`config.mk`:
```
export PLATFORM = asap7
export DESIGN_NAME = uart_rx_sequencer_flat
export DESIGN_NICKNAME = d
export VERILOG_FILES = /design/src/rtl/uart_rx_sequencer_if.sv /design/src/rtl/uart_rx_sequencer.sv /design/src/flat_wrapper.sv
export SDC_FILE = /design/constraint.sdc
export NUM_CORES = 1
export LEC_CHECK = 0
export BUFFER_PORTS_ARGS = -buffer_cell BUFx4_ASAP7_75t_R
export CAP_MARGIN = 30
export CORE_MARGIN = 1
export CORE_UTILIZATION = 37
export CORNER = TC
export DETAILED_ROUTE_END_ITERATION = 7
export GPL_ROUTABILITY_DRIVEN = 0
export PLACE_DENSITY = 0.66
export SLEW_MARGIN = 20
export SYNTH_ARGS = -nofsm -noshare
export SYNTH_HDL_FRONTEND = slang
export SYNTH_SLANG_ARGS = --single-unit
```
`constraint.sdc`:
```
# times in ps, capacitances in fF
create_clock -name clkIn -period 370 [get_ports clkIn]
set_input_delay 55.5 -clock clkIn [delete_from_list [all_inputs] [get_ports clkIn]]
set_output_delay 55.5 -clock clkIn [all_outputs]
set_load 2 [all_outputs]
```
`src/rtl/uart_rx_sequencer_if.sv`:
```
// Handshake bundle between the filtered serial line, the receive sequencer and the byte consumer.
// The master side is the sequencer; the slave side is the line driver plus the consumer.
interface uart_rx_sequencer_if #(
  parameter int unsigned DATA_BITS = 8
) ();
  logic                 rxIn;
  logic [DATA_BITS-1:0] dataOut;
  logic                 validOut;
  logic                 readyIn;
  logic                 frameErrOut;
  logic                 overrunOut;
  logic                 busyOut;

  modport master (
    input  rxIn,
    input  readyIn,
    output dataOut,
    output validOut,
    output frameErrOut,
    output overrunOut,
    output busyOut
  );

  modport slave (
    output rxIn,
    output readyIn,
    input  dataOut,
    input  validOut,
    input  frameErrOut,
    input  overrunOut,
    input  busyOut
  );
endinterface

```
`src/rtl/uart_rx_sequencer.sv`:
```
// Receive sequencer: start detect, mid-bit sampling, LSB-first assembly, and a single-entry
// valid/ready holding register with framing and overrun pulses.
module uart_rx_sequencer #(
  parameter int unsigned CLKS_PER_BIT = 434,
  parameter int unsigned DATA_BITS    = 8
) (
  input logic                 clkIn,
  input logic                 nResetIn,
  uart_rx_sequencer_if.master bus
);

  localparam int unsigned CntW = $clog2(CLKS_PER_BIT);
  localparam int unsigned BitW = (DATA_BITS > 1) ? $clog2(DATA_BITS) : 1;

  // Counter values seen on the sampling edge: the counter restarts at 0 on each transition.
  localparam logic [CntW-1:0] HalfLast = CntW'(CLKS_PER_BIT / 2 - 1);
  localparam logic [CntW-1:0] FullLast = CntW'(CLKS_PER_BIT - 1);
  localparam logic [BitW-1:0] BitLast  = BitW'(DATA_BITS - 1);

  typedef enum logic [2:0] {
    StIdle,
    StStart,
    StData,
    StStop,
    StBreak
  } state_e;

  state_e               state_q, state_d;
  logic [CntW-1:0]      cnt_q, cnt_d;
  logic [BitW-1:0]      bit_q, bit_d;
  logic [DATA_BITS-1:0] shift_q, shift_d;
  logic [DATA_BITS-1:0] data_q, data_d;
  logic                 valid_q, valid_d;
  logic                 frame_err_q, frame_err_d;
  logic                 overrun_q, overrun_d;
  logic                 word_done;

  always_comb begin
    state_d     = state_q;
    cnt_d       = cnt_q + CntW'(1);
    bit_d       = bit_q;
    shift_d     = shift_q;
    frame_err_d = 1'b0;
    word_done   = 1'b0;

    unique case (state_q)
      StIdle: begin
        cnt_d = '0;
        if (!bus.rxIn) begin
          state_d = StStart;
          bit_d   = '0;
        end
      end
      StStart: begin
        if (cnt_q == HalfLast) begin
          cnt_d = '0;
          if (bus.rxIn) begin
            state_d = StIdle;
          end else begin
            state_d = StData;
            bit_d   = '0;
          end
        end
      end
      StData: begin
        if (cnt_q == FullLast) begin
          cnt_d   = '0;
          shift_d = {bus.rxIn, shift_q[DATA_BITS-1:1]};
          if (bit_q == BitLast) begin
            state_d = StStop;
          end else begin
            bit_d = bit_q + BitW'(1);
          end
        end
      end
      StStop: begin
        if (cnt_q == FullLast) begin
          cnt_d = '0;
          if (bus.rxIn) begin
            word_done = 1'b1;
            state_d   = StIdle;
          end else begin
            frame_err_d = 1'b1;
            state_d     = StBreak;
          end
        end
      end
      StBreak: begin
        // Held-low line yields a single framing pulse; wait for the line to recover.
        cnt_d = '0;
        if (bus.rxIn) begin
          state_d = StIdle;
        end
      end
      default: begin
        state_d = StIdle;
        cnt_d   = '0;
      end
    endcase
  end

  always_comb begin
    data_d    = data_q;
    valid_d   = valid_q;
    overrun_d = 1'b0;
    if (word_done) begin
      // An accept on the completion edge frees the slot for the new word.
      if (!valid_q || bus.readyIn) begin
        data_d  = shift_q;
        valid_d = 1'b1;
      end else begin
        overrun_d = 1'b1;
      end
    end else if (valid_q && bus.readyIn) begin
      valid_d = 1'b0;
    end
  end

  always_ff @(posedge clkIn) begin
    if (!nResetIn) begin
      state_q     <= StIdle;
      cnt_q       <= '0;
      bit_q       <= '0;
      shift_q     <= '0;
      data_q      <= '0;
      valid_q     <= 1'b0;
      frame_err_q <= 1'b0;
      overrun_q   <= 1'b0;
    end else begin
      state_q     <= state_d;
      cnt_q       <= cnt_d;
      bit_q       <= bit_d;
      shift_q     <= shift_d;
      data_q      <= data_d;
      valid_q     <= valid_d;
      frame_err_q <= frame_err_d;
      overrun_q   <= overrun_d;
    end
  end

  assign bus.dataOut     = data_q;
  assign bus.validOut    = valid_q;
  assign bus.frameErrOut = frame_err_q;
  assign bus.overrunOut  = overrun_q;
  assign bus.busyOut     = (state_q != StIdle);

  a_data_stable: assert property (@(posedge clkIn) disable iff (!nResetIn)
    valid_q && !bus.readyIn |=> valid_q && $stable(data_q));

endmodule

```
`src/flat_wrapper.sv`:
```
// flat-port wrapper written by rule: the top's interface ports become plain ports
module uart_rx_sequencer_flat 
#(
  parameter int unsigned CLKS_PER_BIT = 434,
  parameter int unsigned DATA_BITS    = 8
)
  (clkIn, nResetIn, bus_rxIn, bus_readyIn, bus_dataOut, bus_validOut, bus_frameErrOut, bus_overrunOut, bus_busyOut);
  uart_rx_sequencer_if #(.DATA_BITS(DATA_BITS)) bus_i ();
  input logic clkIn;
  input logic nResetIn;
  input wire logic [$bits(bus_i.rxIn)-1:0] bus_rxIn;
  input wire logic [$bits(bus_i.readyIn)-1:0] bus_readyIn;
  output wire logic [$bits(bus_i.dataOut)-1:0] bus_dataOut;
  output wire logic [$bits(bus_i.validOut)-1:0] bus_validOut;
  output wire logic [$bits(bus_i.frameErrOut)-1:0] bus_frameErrOut;
  output wire logic [$bits(bus_i.overrunOut)-1:0] bus_overrunOut;
  output wire logic [$bits(bus_i.busyOut)-1:0] bus_busyOut;
  assign bus_i.rxIn = bus_rxIn;
  assign bus_i.readyIn = bus_readyIn;
  assign bus_dataOut = bus_i.dataOut;
  assign bus_validOut = bus_i.validOut;
  assign bus_frameErrOut = bus_i.frameErrOut;
  assign bus_overrunOut = bus_i.overrunOut;
  assign bus_busyOut = bus_i.busyOut;
  uart_rx_sequencer #(.CLKS_PER_BIT(CLKS_PER_BIT), .DATA_BITS(DATA_BITS)) u_core (.clkIn(clkIn), .nResetIn(nResetIn), .bus(bus_i));
endmodule
```
`asap7_excerpts/config.mk`:
```
# Some lines of asap7/config.mk
# The design's config.mk overrides what is set with ?=.
export DONT_USE_CELLS          = *x1p*_ASAP7* *xp*_ASAP7*
export DONT_USE_CELLS          += SDF* ICG*
export IO_PLACER_H             ?= M4
export IO_PLACER_V             ?= M5
export MIN_ROUTING_LAYER       ?= M2
export MIN_CLK_ROUTING_LAYER   ?= M4
export MAX_ROUTING_LAYER       ?= M7
```
`asap7_excerpts/tech.lef`:
```
# Some lines of asap7/lef/asap7_tech_1x_201209.lef
LAYER M2
  TYPE ROUTING ;
  DIRECTION HORIZONTAL ;
  WIDTH 0.018 ;
  PITCH 0.045 0.036 ;
END M2
LAYER M3
  TYPE ROUTING ;
  DIRECTION VERTICAL ;
  PITCH 0.036 ;
  WIDTH 0.018 ;
END M3
LAYER M4
  TYPE ROUTING ;
  DIRECTION HORIZONTAL ;
  PITCH 0.048 ;
  WIDTH 0.024 ;
END M4
LAYER M5
  TYPE ROUTING ;
  DIRECTION VERTICAL ;
  PITCH 0.048 ;
  WIDTH 0.024 ;
END M5
LAYER M6
  TYPE ROUTING ;
  DIRECTION HORIZONTAL ;
  PITCH 0.064 ;
  WIDTH 0.032 ;
END M6
LAYER M7
  TYPE ROUTING ;
  DIRECTION VERTICAL ;
  PITCH 0.064 ;
  WIDTH 0.032 ;
  TYPE ROUTING ;
  DIRECTION VERTICAL ;
END M7
# Some lines of asap7/lef/asap7sc7p5t_28_R_1x_220121a.lef
SITE asap7sc7p5t
  CLASS CORE ;
  SIZE 0.054 BY 0.270 ;
END asap7sc7p5t
```
`asap7_excerpts/setRC.tcl`:
```
# Some lines of asap7/setRC.tcl
# kohm/um and fF/um, for estimates until the routed wires are extracted.
set_layer_rc -layer M2 -resistance 4.62311E-02 -capacitance 1.84542E-01
set_layer_rc -layer M3 -resistance 3.63251E-02 -capacitance 1.53955E-01
set_layer_rc -layer M4 -resistance 2.03083E-02 -capacitance 1.89434E-01
set_layer_rc -layer M5 -resistance 1.93005E-02 -capacitance 1.71593E-01
set_layer_rc -layer M6 -resistance 1.18619E-02 -capacitance 1.76146E-01
set_layer_rc -layer M7 -resistance 1.25311E-02 -capacitance 1.47030E-01
set_wire_rc -signal -resistance 3.23151E-02 -capacitance 1.73323E-01
set_wire_rc -clock -resistance 5.13971E-02 -capacitance 1.44549E-01
```
`asap7_excerpts/cells.lib`:
```
/* Excerpt of the cell library that the flow read, with its values unchanged. Cells: for some kinds
   of gate, the type with the most total area after synthesis of the first run. Some cells of the
   worst setup path after layout of the first run are included. Delay tables are given for some arcs
   of that path. The other tables are samples, cut to their first index points. Units and nominal
   conditions, the same in each file, are given once. Other cells, attributes and tables are
   omitted. */
/* asap7/lib/NLDM/asap7sc7p5t_INVBUF_RVT_TT_nldm_220122.lib.gz */
library (asap7sc7p5t_INVBUF_RVT_TT_nldm_211120) {
  delay_model : table_lookup;
  capacitive_load_unit (1,ff);
  leakage_power_unit : "1pW";
  time_unit : "1ps";
  voltage_unit : "1V";
  nom_temperature : 25;
  nom_voltage : 0.7;
  operating_conditions (PVT_0P7V_25C) {
    process : 1;
    temperature : 25;
    voltage : 0.7;
  }
  cell (INVx1_ASAP7_75t_R) {
    area : 0.04374;
    leakage_power () {
      value : 51.1588;
    }
    pin (Y) {
      direction : output;
      function : "!A";
      max_capacitance : 46.08;
    }
    pin (A) {
      direction : input;
      capacitance : 0.619928;
      rise_capacitance : 0.619928;
      fall_capacitance : 0.619647;
    }
  }
}
/* asap7/lib/NLDM/asap7sc7p5t_OA_RVT_TT_nldm_211120.lib.gz */
library (asap7sc7p5t_OA_RVT_TT_nldm_211120) {
  lu_table_template (delay_template_7x7_x1) {
    variable_1 : input_net_transition;
    variable_2 : total_output_net_capacitance;
  }
  cell (OA211x2_ASAP7_75t_R) {
    area : 0.11664;
    leakage_power () {
      value : 158.446;
    }
    pin (Y) {
      direction : output;
      function : "(A1 * B * C) + (A2 * B * C)";
      max_capacitance : 92.16;
    }
    pin (A1) {
      direction : input;
      capacitance : 0.488092;
      rise_capacitance : 0.483123;
      fall_capacitance : 0.488092;
    }
    pin (A2) {
      direction : input;
      capacitance : 0.516908;
      rise_capacitance : 0.516651;
      fall_capacitance : 0.516908;
    }
    pin (B) {
      direction : input;
      capacitance : 0.393812;
      rise_capacitance : 0.393812;
      fall_capacitance : 0.387549;
    }
    pin (C) {
      direction : input;
      capacitance : 0.404454;
      rise_capacitance : 0.404454;
      fall_capacitance : 0.395856;
    }
  }
  cell (OA21x2_ASAP7_75t_R) {
    area : 0.10206;
    pin (Y) {
      direction : output;
      function : "(A1 * B) + (A2 * B)";
      max_capacitance : 92.16;
      timing () {
        related_pin : "A2";
        timing_sense : positive_unate;
        timing_type : combinational;
        cell_rise (delay_template_7x7_x1) {
          index_1 ("5, 10, 20, 40, 80, 160, 320");
          index_2 ("1.44, 2.88, 5.76, 11.52, 23.04, 46.08, 92.16");
          values ( \
            "20.4887, 24.1613, 30.5242, 42.2934, 65.2524, 110.895, 202.052", \
            "21.9589, 25.6327, 31.9927, 43.7654, 66.7226, 112.372, 203.535", \
            "25.0815, 28.7889, 35.1427, 46.9353, 69.8954, 115.543, 206.698", \
            "30.4579, 34.2161, 40.6171, 52.3912, 75.3931, 120.895, 212.078", \
            "37.5219, 41.3087, 47.7612, 59.6693, 82.7728, 128.479, 219.645", \
            "46.9983, 50.9958, 57.5729, 69.4294, 92.5003, 138.457, 229.699", \
            "59.203, 63.6629, 70.8794, 82.654, 105.725, 151.373, 243.092" \
          );
        }
      }
    }
    pin (A1) {
      direction : input;
      capacitance : 0.554684;
      rise_capacitance : 0.547145;
      fall_capacitance : 0.554684;
    }
    pin (A2) {
      direction : input;
      capacitance : 0.584891;
      rise_capacitance : 0.583924;
      fall_capacitance : 0.584891;
    }
    pin (B) {
      direction : input;
      capacitance : 0.572654;
      rise_capacitance : 0.572654;
      fall_capacitance : 0.565111;
    }
  }
}
/* asap7/lib/NLDM/asap7sc7p5t_SEQ_RVT_TT_nldm_220123.lib */
library (asap7sc7p5t_SEQ_RVT_TT_nldm_220123) {
  lu_table_template (delay_template_7x7) {
    variable_1 : input_net_transition;
    variable_2 : total_output_net_capacitance;
  }
  power_lut_template (passive_power_template_7x1) {
    variable_1 : input_transition_time;
  }
  cell (DFFHQNx1_ASAP7_75t_R) {
    area : 0.2916;
    leakage_power () {
      value : 229.737;
    }
    pin (QN) {
      direction : output;
      function : "IQN";
      max_capacitance : 46.08;
      timing () {
        related_pin : "CLK";
        timing_sense : non_unate;
        timing_type : rising_edge;
        cell_fall (delay_template_7x7) {
          index_1 ("5, 10, 20, 40, 80, 160, 320");
          index_2 ("0.72, 1.44, 2.88, 5.76, 11.52, 23.04, 46.08");
          values ( \
            "45.3965, 50.6291, 58.9449, 71.3712, 92.0028, 130.155, 205.035", \
            "47.1353, 52.3665, 60.6831, 73.1098, 93.7363, 131.906, 206.78", \
            "50.4067, 55.6394, 63.9543, 76.3841, 97.0178, 135.181, 210.049", \
            "56.0443, 61.2689, 69.5821, 82.014, 102.663, 140.816, 215.688", \
            "63.7522, 69.0054, 77.3232, 89.7627, 110.403, 148.556, 223.446", \
            "74.2208, 79.4393, 87.7537, 100.194, 120.85, 159.017, 233.905", \
            "88.24, 93.4425, 101.744, 114.199, 134.848, 173.039, 247.907" \
          );
        }
      }
    }
    pin (CLK) {
      direction : input;
      capacitance : 0.474736;
      rise_capacitance : 0.474467;
      fall_capacitance : 0.474736;
      internal_power () {
        when : "(!D * !QN)";
        fall_power (passive_power_template_7x1) {
          index_1 ("5, 10, 20");
          values ( \
            "0.573837, 0.570405, 0.564506" \
          );
        }
      }
    }
    pin (D) {
      direction : input;
      capacitance : 0.558822;
      rise_capacitance : 0.558822;
      fall_capacitance : 0.555706;
    }
    ff (IQN,IQNN) {
      clocked_on : "CLK";
      next_state : "!D";
    }
  }
}
/* asap7/lib/NLDM/asap7sc7p5t_SIMPLE_RVT_TT_nldm_211120.lib.gz */
library (asap7sc7p5t_SIMPLE_RVT_TT_nldm_211120) {
  cell (NAND2x1_ASAP7_75t_R) {
    area : 0.08748;
    leakage_power () {
      value : 91.2355;
    }
    pin (Y) {
      direction : output;
      function : "(!A) + (!B)";
      max_capacitance : 46.08;
    }
    pin (A) {
      direction : input;
      capacitance : 0.990183;
      rise_capacitance : 0.990183;
      fall_capacitance : 0.953971;
    }
    pin (B) {
      direction : input;
      capacitance : 0.990331;
      rise_capacitance : 0.988843;
      fall_capacitance : 0.990331;
    }
  }
}
```
Cells and area after synthesis of the first run, for the excerpt's cell types
{ "synth_cells_by_type": {"columns": ["lib_cell", "count", "area_um2"], "rows": [
  ["DFFHQNx1", 34, 9.914],
  ["OA211x2", 19, 2.216],
  ["NAND2x1", 20, 1.750],
  ["INVx1", 31, 1.356],
  ["OA21x2", 6, 0.612],
  ["other types (23)", 79, 7.815],
  ["all cells", 189, 23.663]
]} }

Slew, load and delay along the final worst setup path of the first run
With extracted wires. A load is pins plus wire; the timer also models wire resistance, so a delay can differ from the table's value at that load.
{ "layout_path_start": {"kind": "register to register", "launch_clock_arrival_ps": 51.3} }
{ "layout_arcs": {"columns": ["lib_cell", "arc", "edges", "input_wire_delay_ps", "input_slew_ps", "fanout", "output_load_fF", "cell_delay_ps", "out_arrival_ps"], "rows": [
  ["DFFHQNx1", "CLK -> QN", "rise -> fall", 0.0, 31.9, 7, 7.74, 86.4, 137.7],
  ["INVx4", "A -> Y", "fall -> rise", 1.0, 68.7, 4, 2.56, 17.9, 156.6],
  ["AND3x1", "A -> Y", "rise -> rise", 0.2, 20.5, 12, 8.98, 60.2, 217.0],
  ["AO32x1", "B1 -> Y", "rise -> rise", 0.7, 88.1, 1, 0.72, 41.8, 259.5],
  ["AND4x1", "D -> Y", "rise -> rise", 0.1, 16.1, 6, 4.95, 51.1, 310.7],
  ["AND4x1", "D -> Y", "rise -> rise", 0.6, 52.3, 1, 0.68, 35.6, 346.9],
  ["OA21x2", "A2 -> Y", "rise -> rise", 0.1, 15.2, 1, 0.59, 21.4, 368.3]
]} }
{ "layout_capture": {"arrival_ps": 368.4, "required_ps": 410.4, "setup_slack_ps": 42.0} }

==> results of run 1 <==
-- flip-flops by register name, indices dropped and copies added, names as in the netlist --
name,flops
u_core.bus.dataOut,8
u_core.bus.overrunOut,1
u_core.state_q,3
u_core.shift_q,8
u_core.bit_q,3
u_core.bus.frameErrOut,1
u_core.cnt_q,9
u_core.bus.validOut,1
-- worst max-delay path, delay by kind of cell (launching register included) --
family | cells | cell delay, ps
buffers and inverters | 1 | 18
flip-flops | 1 | 86
AND/OR/NAND/NOR | 3 | 147
AO/OA/AOI/OAI | 2 | 63
-- stage by stage --
step                utilization [%]  setup WS, ps  total power, mW
global placement               42.2          47.7            0.230
floorplan                         -          59.2            0.227
detailed placement             42.2          43.9            0.230
global route                   43.0          35.0            0.292
finish                         43.0          42.0            0.281
CTS                            43.0          43.0            0.283
-- metal layers --
metal  GRT usage, %  vias up
M1                -      657
M2             9.35      805
M3             8.96       55
M4             2.01       13
M5             2.14        0
M6                0        0
M7                0        -
-- cell type report --
cell class / count / area (um2)
Clock inverter: 1 / 0.0729
Timing Repair Buffer: 19 / 1.88
Inverter: 33 / 1.50
Fill cell: 306 / 35.4
Sequential cell: 34 / 9.91
Clock buffer: 6 / 0.481
Multi-Input combinational cell: 112 / 11.2
Tap cell: 58 / 1.69
-- cells in the mapped netlist --
cell,number
DFFHQNx1,34
INVx1,31
NAND2x1,20
OA211x2,19
AND3x1,11
AO21x1,10
AND2x2,8
NOR2x1,6
OA21x2,6
OR3x1,6
AND4x1,5
AOI21x1,3
BUFx2,3
BUFx3,3
BUFx6f,3
OAI21x1,3
OR2x2,3
AO32x1,2
OR5x1,2
XNOR2x2,2
XOR2x2,2
AND3x2,1
AND4x2,1
BUFx4f,1
INVx2,1
INVx4,1
OR2x4,1
OR3x4,1
-- path summary, 6_finish.rpt --
| check | from | end | slack [ps] | depth (start not counted) |
|---|---|---|---|---|
| max reg2reg | u_core.state_q[1]$_SDFFE_PN0P_ | u_core.bit_q[1]$_SDFFE_PN0P_ | 42 | 6 |
| min reg2reg | u_core.cnt_q[4]$_SDFF_PN0_ | u_core.cnt_q[5]$_SDFF_PN0_ | 67 | 2 |
| min | bus_readyIn | u_core.bus.overrunOut$_SDFF_PN0_ | 34 | 3 |
| max | u_core.state_q[1]$_SDFFE_PN0P_ | u_core.bit_q[1]$_SDFFE_PN0P_ | 42 | 6 |
-- cells by family (layout without fill, tap and decap cells) --
| group | Yosys count | after routing | share of synthesized area, % |
|---|---|---|---|
| and+or+nand+nor | 65 | 65 | 25.1 |
| AOI/OAI and AO/OA | 43 | 43 | 19.6 |
| buffers and inverters | 43 | 59 | 10.7 |
| DFF | 34 | 34 | 41.9 |
| xor gates and xnor gates | 4 | 4 | 2.71 |
-- power by group --
group,switching (mW),internal (mW)
Clock,0.0360,0.0198
Combinational,0.0516,0.0490
Sequential,0.00804,0.117
Total,0.0956,0.186
==> flow_summary_export.csv, run 1 <==
group,metric,value,unit
synthesis,synth_top_area_cell,"DFFHQNx1",
drt,dr.pass1.iters,4,
drt,wl_m2,137,um
sta,maxSlewHeadroom,72.4,%
die,dieArea,99.9,um2
power_and_ir_drop,leakagePower,26.2,nW
placement,io_buffer_count,15,
clock_network,cts_made_buffers,5,
drt,vias_per_cell,5.82,
global_routing,grt_overflow,0,
sta,fmax,3050,MHz
status,status,"finished, final reports clean",
drt,first_iter_violations,43,
drt,wl_per_cell,1.26,um
placement,placed_area,26.2,um2
global_routing,grt_pass1_vias,1456,
clock_network,cts_tree,"built",
drt,drt-total-wl,332,um
die,die_h,10.0,um
clock_network,root_buffer,"BUFx2",
clock_network,cts_setup_buffers,0,
finish,mostFrequentLayoutCells,"DFFHQNx1 (34), INVx1 (31), NAND2x1 (20)",
placement,place.detailed.hpwl,243,um
setup_path,crit_arrival,368,ps
die,boundaryPins,16,
sta,min_period,328,ps
global_routing,grt_max_degree,27,
setup_path,cp_max_fo,12,
setup_path,crit_path_end_kind,"register",
synthesis,seq_area_frac_synth,41.9,%
synthesis,ys_warn_count,1,
global_routing,track_usage,4.60,%
synthesis,ys_types,28,
drt,wl_m3,159,um
finish,fin_cells,263,
setup_path,timing.critical_path.mode_cell,"AND4x1",
clock_network,clk_latency,52,ps
sta,tightest_slew,88.2,ps
clock_network,numClockSinks,34,
finish,synthToLayoutAreaGrowth,13.1,%
synthesis,synth_top_area_share,41.9,%
sta,setup_violations,0,
power_and_ir_drop,ir_drop,0.00223,V
setup_path,slowest_delay,86,ps
clock_network,hold_buffers,0,
clock_network,cts-resized-gates,0,
sta,slew_viol_final,0,
clock_network,htree_levels,2,
synthesis,ys_seq_elements,34,
run,max-cap-violations,0,
clock_network,clk_path_buf_depth,2,
synthesis,synth_cells,189,
sta,hold_slack,33.8,ps
drt,routed-wl-m4,23,um
finish,drive_gt1_share,35.1,%
synthesis,synth_nets,193,
die,die_width,10.0,um
finish,fin_area,26.8,um2
placement,placed_cells,256,
sta,finalSetupTns,0,ps
sta,fin_skew,4.60,ps
drt,vias,1530,
min_path,hold_path.class,"in -> reg",
sta,rsz0062_at_grt,"no",
die,start_util,38.1,%
finish,final_common_cell,"DFFHQNx1",
drt,routed.top_layer,"M5",
drt,drcViolationCount,0,
setup_path,critical_path.startpoint_type,"register",
synthesis,avgSynthCellArea,0.125,um2
drt,drtAntennaViolNets,0,
power_and_ir_drop,power_density,10500,nW/um2
sta,hold_violations,0,
setup_path,critPathKind,"reg -> reg",
finish,antenna_cells,0,
finish,fin_nets,209,
die,rows,29,
synthesis,synthTopCellsByArea,"DFFHQNx1 (42%), OA211x2 (9.4%), NAND2x1 (7.4%)",
die,core,62.2,um2
global_routing,grt_pass1_wl,592,um
setup_path,cp_slowest_cell,"DFFHQNx1",
synthesis,syn_area,23.7,um2
sta,post-route-period-util,88.7,%
setup_path,cp.required,410,ps
setup_path,path_cells,"INVx4 -> AND3x1 -> AO32x1 -> AND4x1 -> AND4x1 -> OA21x2",
clock_network,path_clk_slew,32,ps
(Power assumes the default switching activity.)
==> inputs of run 2 (changes only) <==
--- a/config.mk
+++ b/config.mk
@@ -7,12 +7,14 @@
 export LEC_CHECK = 0
 export BUFFER_PORTS_ARGS = -buffer_cell BUFx4_ASAP7_75t_R
 export CAP_MARGIN = 30
+export CELL_PAD_IN_SITES_DETAIL_PLACEMENT = 1
+export CELL_PAD_IN_SITES_GLOBAL_PLACEMENT = 1
 export CORE_MARGIN = 1
 export CORE_UTILIZATION = 37
 export CORNER = TC
 export DETAILED_ROUTE_END_ITERATION = 7
 export GPL_ROUTABILITY_DRIVEN = 0
-export PLACE_DENSITY = 0.66
+export PLACE_DENSITY = 0.77
 export SLEW_MARGIN = 20
 export SYNTH_ARGS = -nofsm -noshare
 export SYNTH_HDL_FRONTEND = slang
==> run 2 against run 1 <==
- cell count up 0.38%
- global-route usage grew 0.19 points
- power up 19%
- final area up 2.8%
- clock power up 95%
- via count down 0.92%
- flip-flop and latch count stayed put
- wire length rose by 8.1%
- first-iteration DRC count decreased by 19%
- core utilization grew 1.2 points
==> flow_summary_export.csv, run 2 (synthesis results as in run 1) <==
group,metric,value,unit
sta,slew_viol_final,0,
power_and_ir_drop,p_clk_share,32.6,%
finish,fin_nets,209,
power_and_ir_drop,comb_power_share,29.4,%
die,start_util,38.1,%
die,core,62.2,um2
finish,largest_reg_flops,9,
global_routing,grt_max_degree,27,
sta,min_period,327,ps
drt,drcViolationCount,0,
clock_network,cts_tree,"built",
clock_network,clk_latency,54,ps
sta,fin_skew,4.89,ps
setup_path,critical_path.startpoint_type,"register",
finish,top_register,"u_core.cnt_q",
drt,vias,1516,
power_and_ir_drop,leakagePower,27.5,nW
clock_network,path_clk_slew,35,ps
setup_path,cp_max_fo,6,
min_path,hold_path.class,"in -> reg",
global_routing,track_usage,4.79,%
global_routing,grt_pass1_vias,1550,
power_and_ir_drop,ir_drop,0.00261,V
sta,hold_slack,32.6,ps
setup_path,crit_arrival,367,ps
drt,wl_per_cell,1.36,um
sta,setup_violations,0,
sta,maxSlewHeadroom,74.3,%
drt,first_iter_violations,35,
sta,rsz0062_at_grt,"no",
placement,io_buffer_count,15,
finish,drive_gt1_share,35.4,%
clock_network,clk_path_buf_depth,2,
clock_network,htree_levels,2,
drt,dr.pass1.iters,2,
clock_network,cts_setup_buffers,0,
setup_path,crit_path_end_kind,"register",
sta,finalSetupTns,0,ps
sta,hold_violations,0,
setup_path,cp.required,411,ps
status,status,"finished, final reports clean",
setup_path,critPathKind,"reg -> reg",
die,boundaryPins,16,
die,dieArea,99.9,um2
power_and_ir_drop,power_density,12200,nW/um2
finish,final_common_cell,"DFFHQNx1",
global_routing,grt_pass1_wl,625,um
drt,drt-total-wl,359,um
die,die_width,10.0,um
drt,vias_per_cell,5.74,
clock_network,numClockSinks,34,
power_and_ir_drop,power_switching,0.101,mW
power_and_ir_drop,p_int,0.234,mW
die,die_h,10.0,um
finish,antenna_cells,0,
global_routing,grt_overflow,0,
finish,synthToLayoutAreaGrowth,16.3,%
die,rows,29,
placement,place.detailed.hpwl,266,um
clock_network,cts-resized-gates,0,
sta,fmax,3060,MHz
sta,post-route-period-util,88.3,%
power_and_ir_drop,pwr-share-seq,38.0,%
drt,drtAntennaViolNets,0,
power_and_ir_drop,sw_frac_of_total,30.2,%
run,max-cap-violations,0,
clock_network,cts_made_buffers,5,
finish,mostFrequentLayoutCells,"DFFHQNx1 (34), INVx1 (31), NAND2x1 (20)",
clock_network,hold_buffers,0,
sta,tightest_slew,82.3,ps
clock_network,root_buffer,"BUFx2",
-- run 2: final cells by class --
class	count	area [um2]
fillers	397	34.6
inverters	33	1.50
well taps	58	1.69
clock buffers	7	1.24
multi-input cells	112	11.2
clock inverters	1	0.0729
flip-flops and latches	34	9.91
repair buffers	19	1.88
-- run 2: metal layers --
metal	track usage, %	wire [um]
M2	9.61	153
M3	9.81	180
M4	2.01	16
M5	1.84	10
M6	0	0
M7	0	0
-- run 2: path summary, 6_finish.rpt --
check | slack, ps | from | endpoint | depth (start not counted)
worst max register to register | 43 | u_core.cnt_q[5]$_SDFF_PN0_ | u_core.state_q[0]$_SDFFE_PN0P_ | 6
worst min-delay path | 33 | bus_readyIn | u_core.bus.overrunOut$_SDFF_PN0_ | 3
worst min register to register | 69 | u_core.cnt_q[3]$_SDFF_PN0_ | u_core.cnt_q[3]$_SDFF_PN0_ | 2
worst max-delay path | 43 | u_core.cnt_q[5]$_SDFF_PN0_ | u_core.state_q[0]$_SDFFE_PN0P_ | 6
-- run 2: power by group through the flow --
stage / clock network [mW] / logic, mW / registers (mW)
finish: 0.109 / 0.0985 / 0.127
global route: 0.114 / 0.104 / 0.128
CTS: 0.110 / 0.0991 / 0.128
detailed placement: 0 / 0.0983 / 0.133
global placement: 0 / 0.0981 / 0.132
floorplan: 0 / 0.0996 / 0.128
-- run 2: critical path, cell delays in order (launching register included) --
cell,delay [ps]
DFFHQNx1,67
OR2x2,33
OR5x1,64
OA21x2,33
OR5x1,66
OR3x1,39
AOI21x1,12
-- run 2: through the flow --
stage | power [mW] | utilization (%) | worst slack [ps] | instance area (um2) | instances
CTS | 0.337 | 44.3 | 42.6 | 27.5 | 264
detailed placement | 0.231 | 42.2 | 44.9 | 26.2 | 256
global route | 0.345 | 44.3 | 34.1 | 27.5 | 264
finish | 0.335 | 44.3 | 43.3 | 27.5 | 264
floorplan | 0.227 | - | 59.2 | 23.7 | 189
global placement | 0.231 | 42.2 | 52.3 | 26.2 | 256
==> inputs of run 3 (changes only) <==
--- a/config.mk
+++ b/config.mk
@@ -14,7 +14,7 @@
 export CORNER = TC
 export DETAILED_ROUTE_END_ITERATION = 7
 export GPL_ROUTABILITY_DRIVEN = 0
-export PLACE_DENSITY = 0.77
+export PLACE_DENSITY = 0.66
 export SLEW_MARGIN = 20
 export SYNTH_ARGS = -nofsm -noshare
 export SYNTH_HDL_FRONTEND = slang
==> run 3 against run 2 <==
- sequential power down 4%
- non-clock buffer count rose by 1
- worst setup slack better by 3.4 ps
- count of clock-buffer cells in the layout increased by 1
- highest routed layer unchanged
==> flow_summary_export.csv, run 3 (synthesis results as in run 1) <==
group,metric,value,unit
status,status,"finished, final reports clean",
global_routing,grtUsagem4,2.01,%
die,start_util,38.1,%
die,rows,29,
setup_path,cp_max_fo,6,
drt,wl_per_cell,1.46,um
drt,vias,1582,
finish,top_register,"u_core.cnt_q",
setup_path,critical_path.startpoint_type,"register",
sta,maxSlewHeadroom,72.6,%
setup_path,r2r_end,"u_core.state_q[0]$_SDFFE_PN0P_",
placement,io_buffer_count,15,
setup_path,critPathKind,"reg -> reg",
setup_path,reg2reg_depth,6,
setup_path,crit_arrival,362,ps
finish,drive_gt1_share,35.7,%
finish,fin_nets,210,
setup_path,cp_slowest_cell,"OR5x1",
finish,final_common_cell,"DFFHQNx1",
sta,tightest_slew,87.8,ps
global_routing,grt_overflow,0,
placement,place.detailed.hpwl,293,um
global_routing,grt_pass1_vias,1578,
sta,slew_viol_final,0,
drt,first_iter_violations,39,
clock_network,cts_setup_buffers,0,
setup_path,critPathCapture,"u_core.state_q[0]$_SDFFE_PN0P_",
global_routing,use_m3,10.6,%
sta,finalSetupTns,0,ps
sta,setup_violations,0,
sta,fmax,3090,MHz
global_routing,track_usage,5.18,%
die,dieArea,99.9,um2
drt,drtAntennaViolNets,0,
die,die_width,10.0,um
drt,drcViolationCount,0,
sta,timing.final.ws_setup,46.7,ps
power_and_ir_drop,ir_drop,0.00180,V
finish,fin_util,43.5,%
clock_network,cts-resized-gates,0,
clock_network,root_buffer,"BUFx2",
setup_path,crit_family,"simple AND/OR/NAND/NOR gates",
power_and_ir_drop,leakagePower,26.7,nW
setup_path,path_buf_inv,0,
sta,post-route-period-util,87.4,%
clock_network,clk_latency,51,ps
drt,dr.pass1.iters,3,
global_routing,grt_pass1_wl,684,um
finish,mostFrequentLayoutCells,"DFFHQNx1 (34), INVx1 (31), NAND2x1 (20)",
sta,min_period,323,ps
setup_path,worstSetupPathDepth,6,
clock_network,numClockSinks,34,
run,max-cap-violations,0,
clock_network,cts_tree,"built",
setup_path,timing.critical_path.mode_cell,"OR5x1",
sta,fin_skew,4.94,ps
setup_path,crit_path_start,"u_core.cnt_q[5]$_SDFF_PN0_",
setup_path,r2r_slack,47,ps
sta,rsz0062_at_grt,"no",
sta,hold_violations,0,
power_and_ir_drop,power_density,10900,nW/um2
clock_network,clk_path_buf_depth,2,
global_routing,grt_max_degree,27,
global_routing,m2_usage,10.9,%
setup_path,slowest_delay,66,ps
placement,place_ws,46.7,ps
min_path,hold_path.class,"in -> reg",
finish,largest_reg_flops,9,
die,core,62.2,um2
finish,synthToLayoutAreaGrowth,14.3,%
setup_path,crit_path_end_kind,"register",
min_path,min_from,"bus_readyIn",
clock_network,hold_buffers,0,
power_and_ir_drop,p_total,0.296,mW
setup_path,reg2reg_from,"u_core.cnt_q[5]$_SDFF_PN0_",
setup_path,cp.required,409,ps
die,die_h,10.0,um
clock_network,htree_levels,2,
clock_network,cts_made_buffers,5,
drt,vias_per_cell,5.97,
die,boundaryPins,16,
finish,antenna_cells,0,
drt,drt-total-wl,387,um
setup_path,path_cells,"OR2x2 -> OR5x1 -> OA21x2 -> OR5x1 -> OR3x1 -> AOI21x1",
global_routing,top_usage_layer,"M2",
clock_network,path_clk_slew,32,ps
==> run 3: changes by cell type in the layout (fill, tap and decap cells not counted) <==
| cell | change |
|---|---|
| BUFx3 | +1 |
| BUFx4f | +1 |
| INVx3 | -1 |
| BUFx10 | +1 |
| BUFx24 | -2 |
| BUFx2 | +1 |
==> run 3: area by class of cell <==
type	count	area, um2
timing repair buffer	20	1.97
tap	58	1.69
inverter	33	1.50
clock buffer	8	0.758
sequential	34	9.91
fill	398	35.1
multi-input combinational	112	11.2
==> run 3: power breakdown <==
part	leakage (nW)	switching (mW)	internal (mW)
combinational	18.4	0.0551	0.0506
sequential	7.45	0.00557	0.117
clock	0.853	0.0355	0.0326
total	26.7	0.0962	0.200
==> run 3: metal layers <==
layer	wire length, um	share of wire, %	up-vias
M7	0	0	-
M6	0	0	0
M5	9	2.3	0
M4	21	5.4	12
M3	198	51	52
M2	158	41	858
M1	-	-	660
==> run 3: worst min-delay path by stage <==
stage	endpoint	slack (ps)	depth (start not counted)
2_1_floorplan	u_core.cnt_q[5]$_SDFF_PN0_	67	2
3_3_place_gp	u_core.cnt_q[5]$_SDFF_PN0_	68	2
3_5_place_dp	u_core.cnt_q[3]$_SDFF_PN0_	71	2
4_1_cts	u_core.bus.overrunOut$_SDFF_PN0_	34	3
5_1_grt	u_core.bus.overrunOut$_SDFF_PN0_	31	3
6_report	u_core.bus.overrunOut$_SDFF_PN0_	35	3
==> run 3: metrics by stage <==
step	hold slack, ps	cell area (um2)	cells
finish	35.2	27.0	265
global route	31.1	27.0	265
CTS	33.5	27.0	265
detailed placement	70.6	26.3	257
global placement	68.0	26.3	257
floorplan	66.7	23.7	189
==> run 3: worst min-delay path, delay by kind of cell <==
kind,cells,cell delay [ps]
buffers and inverters,1,19
and+or+nand+nor,2,30
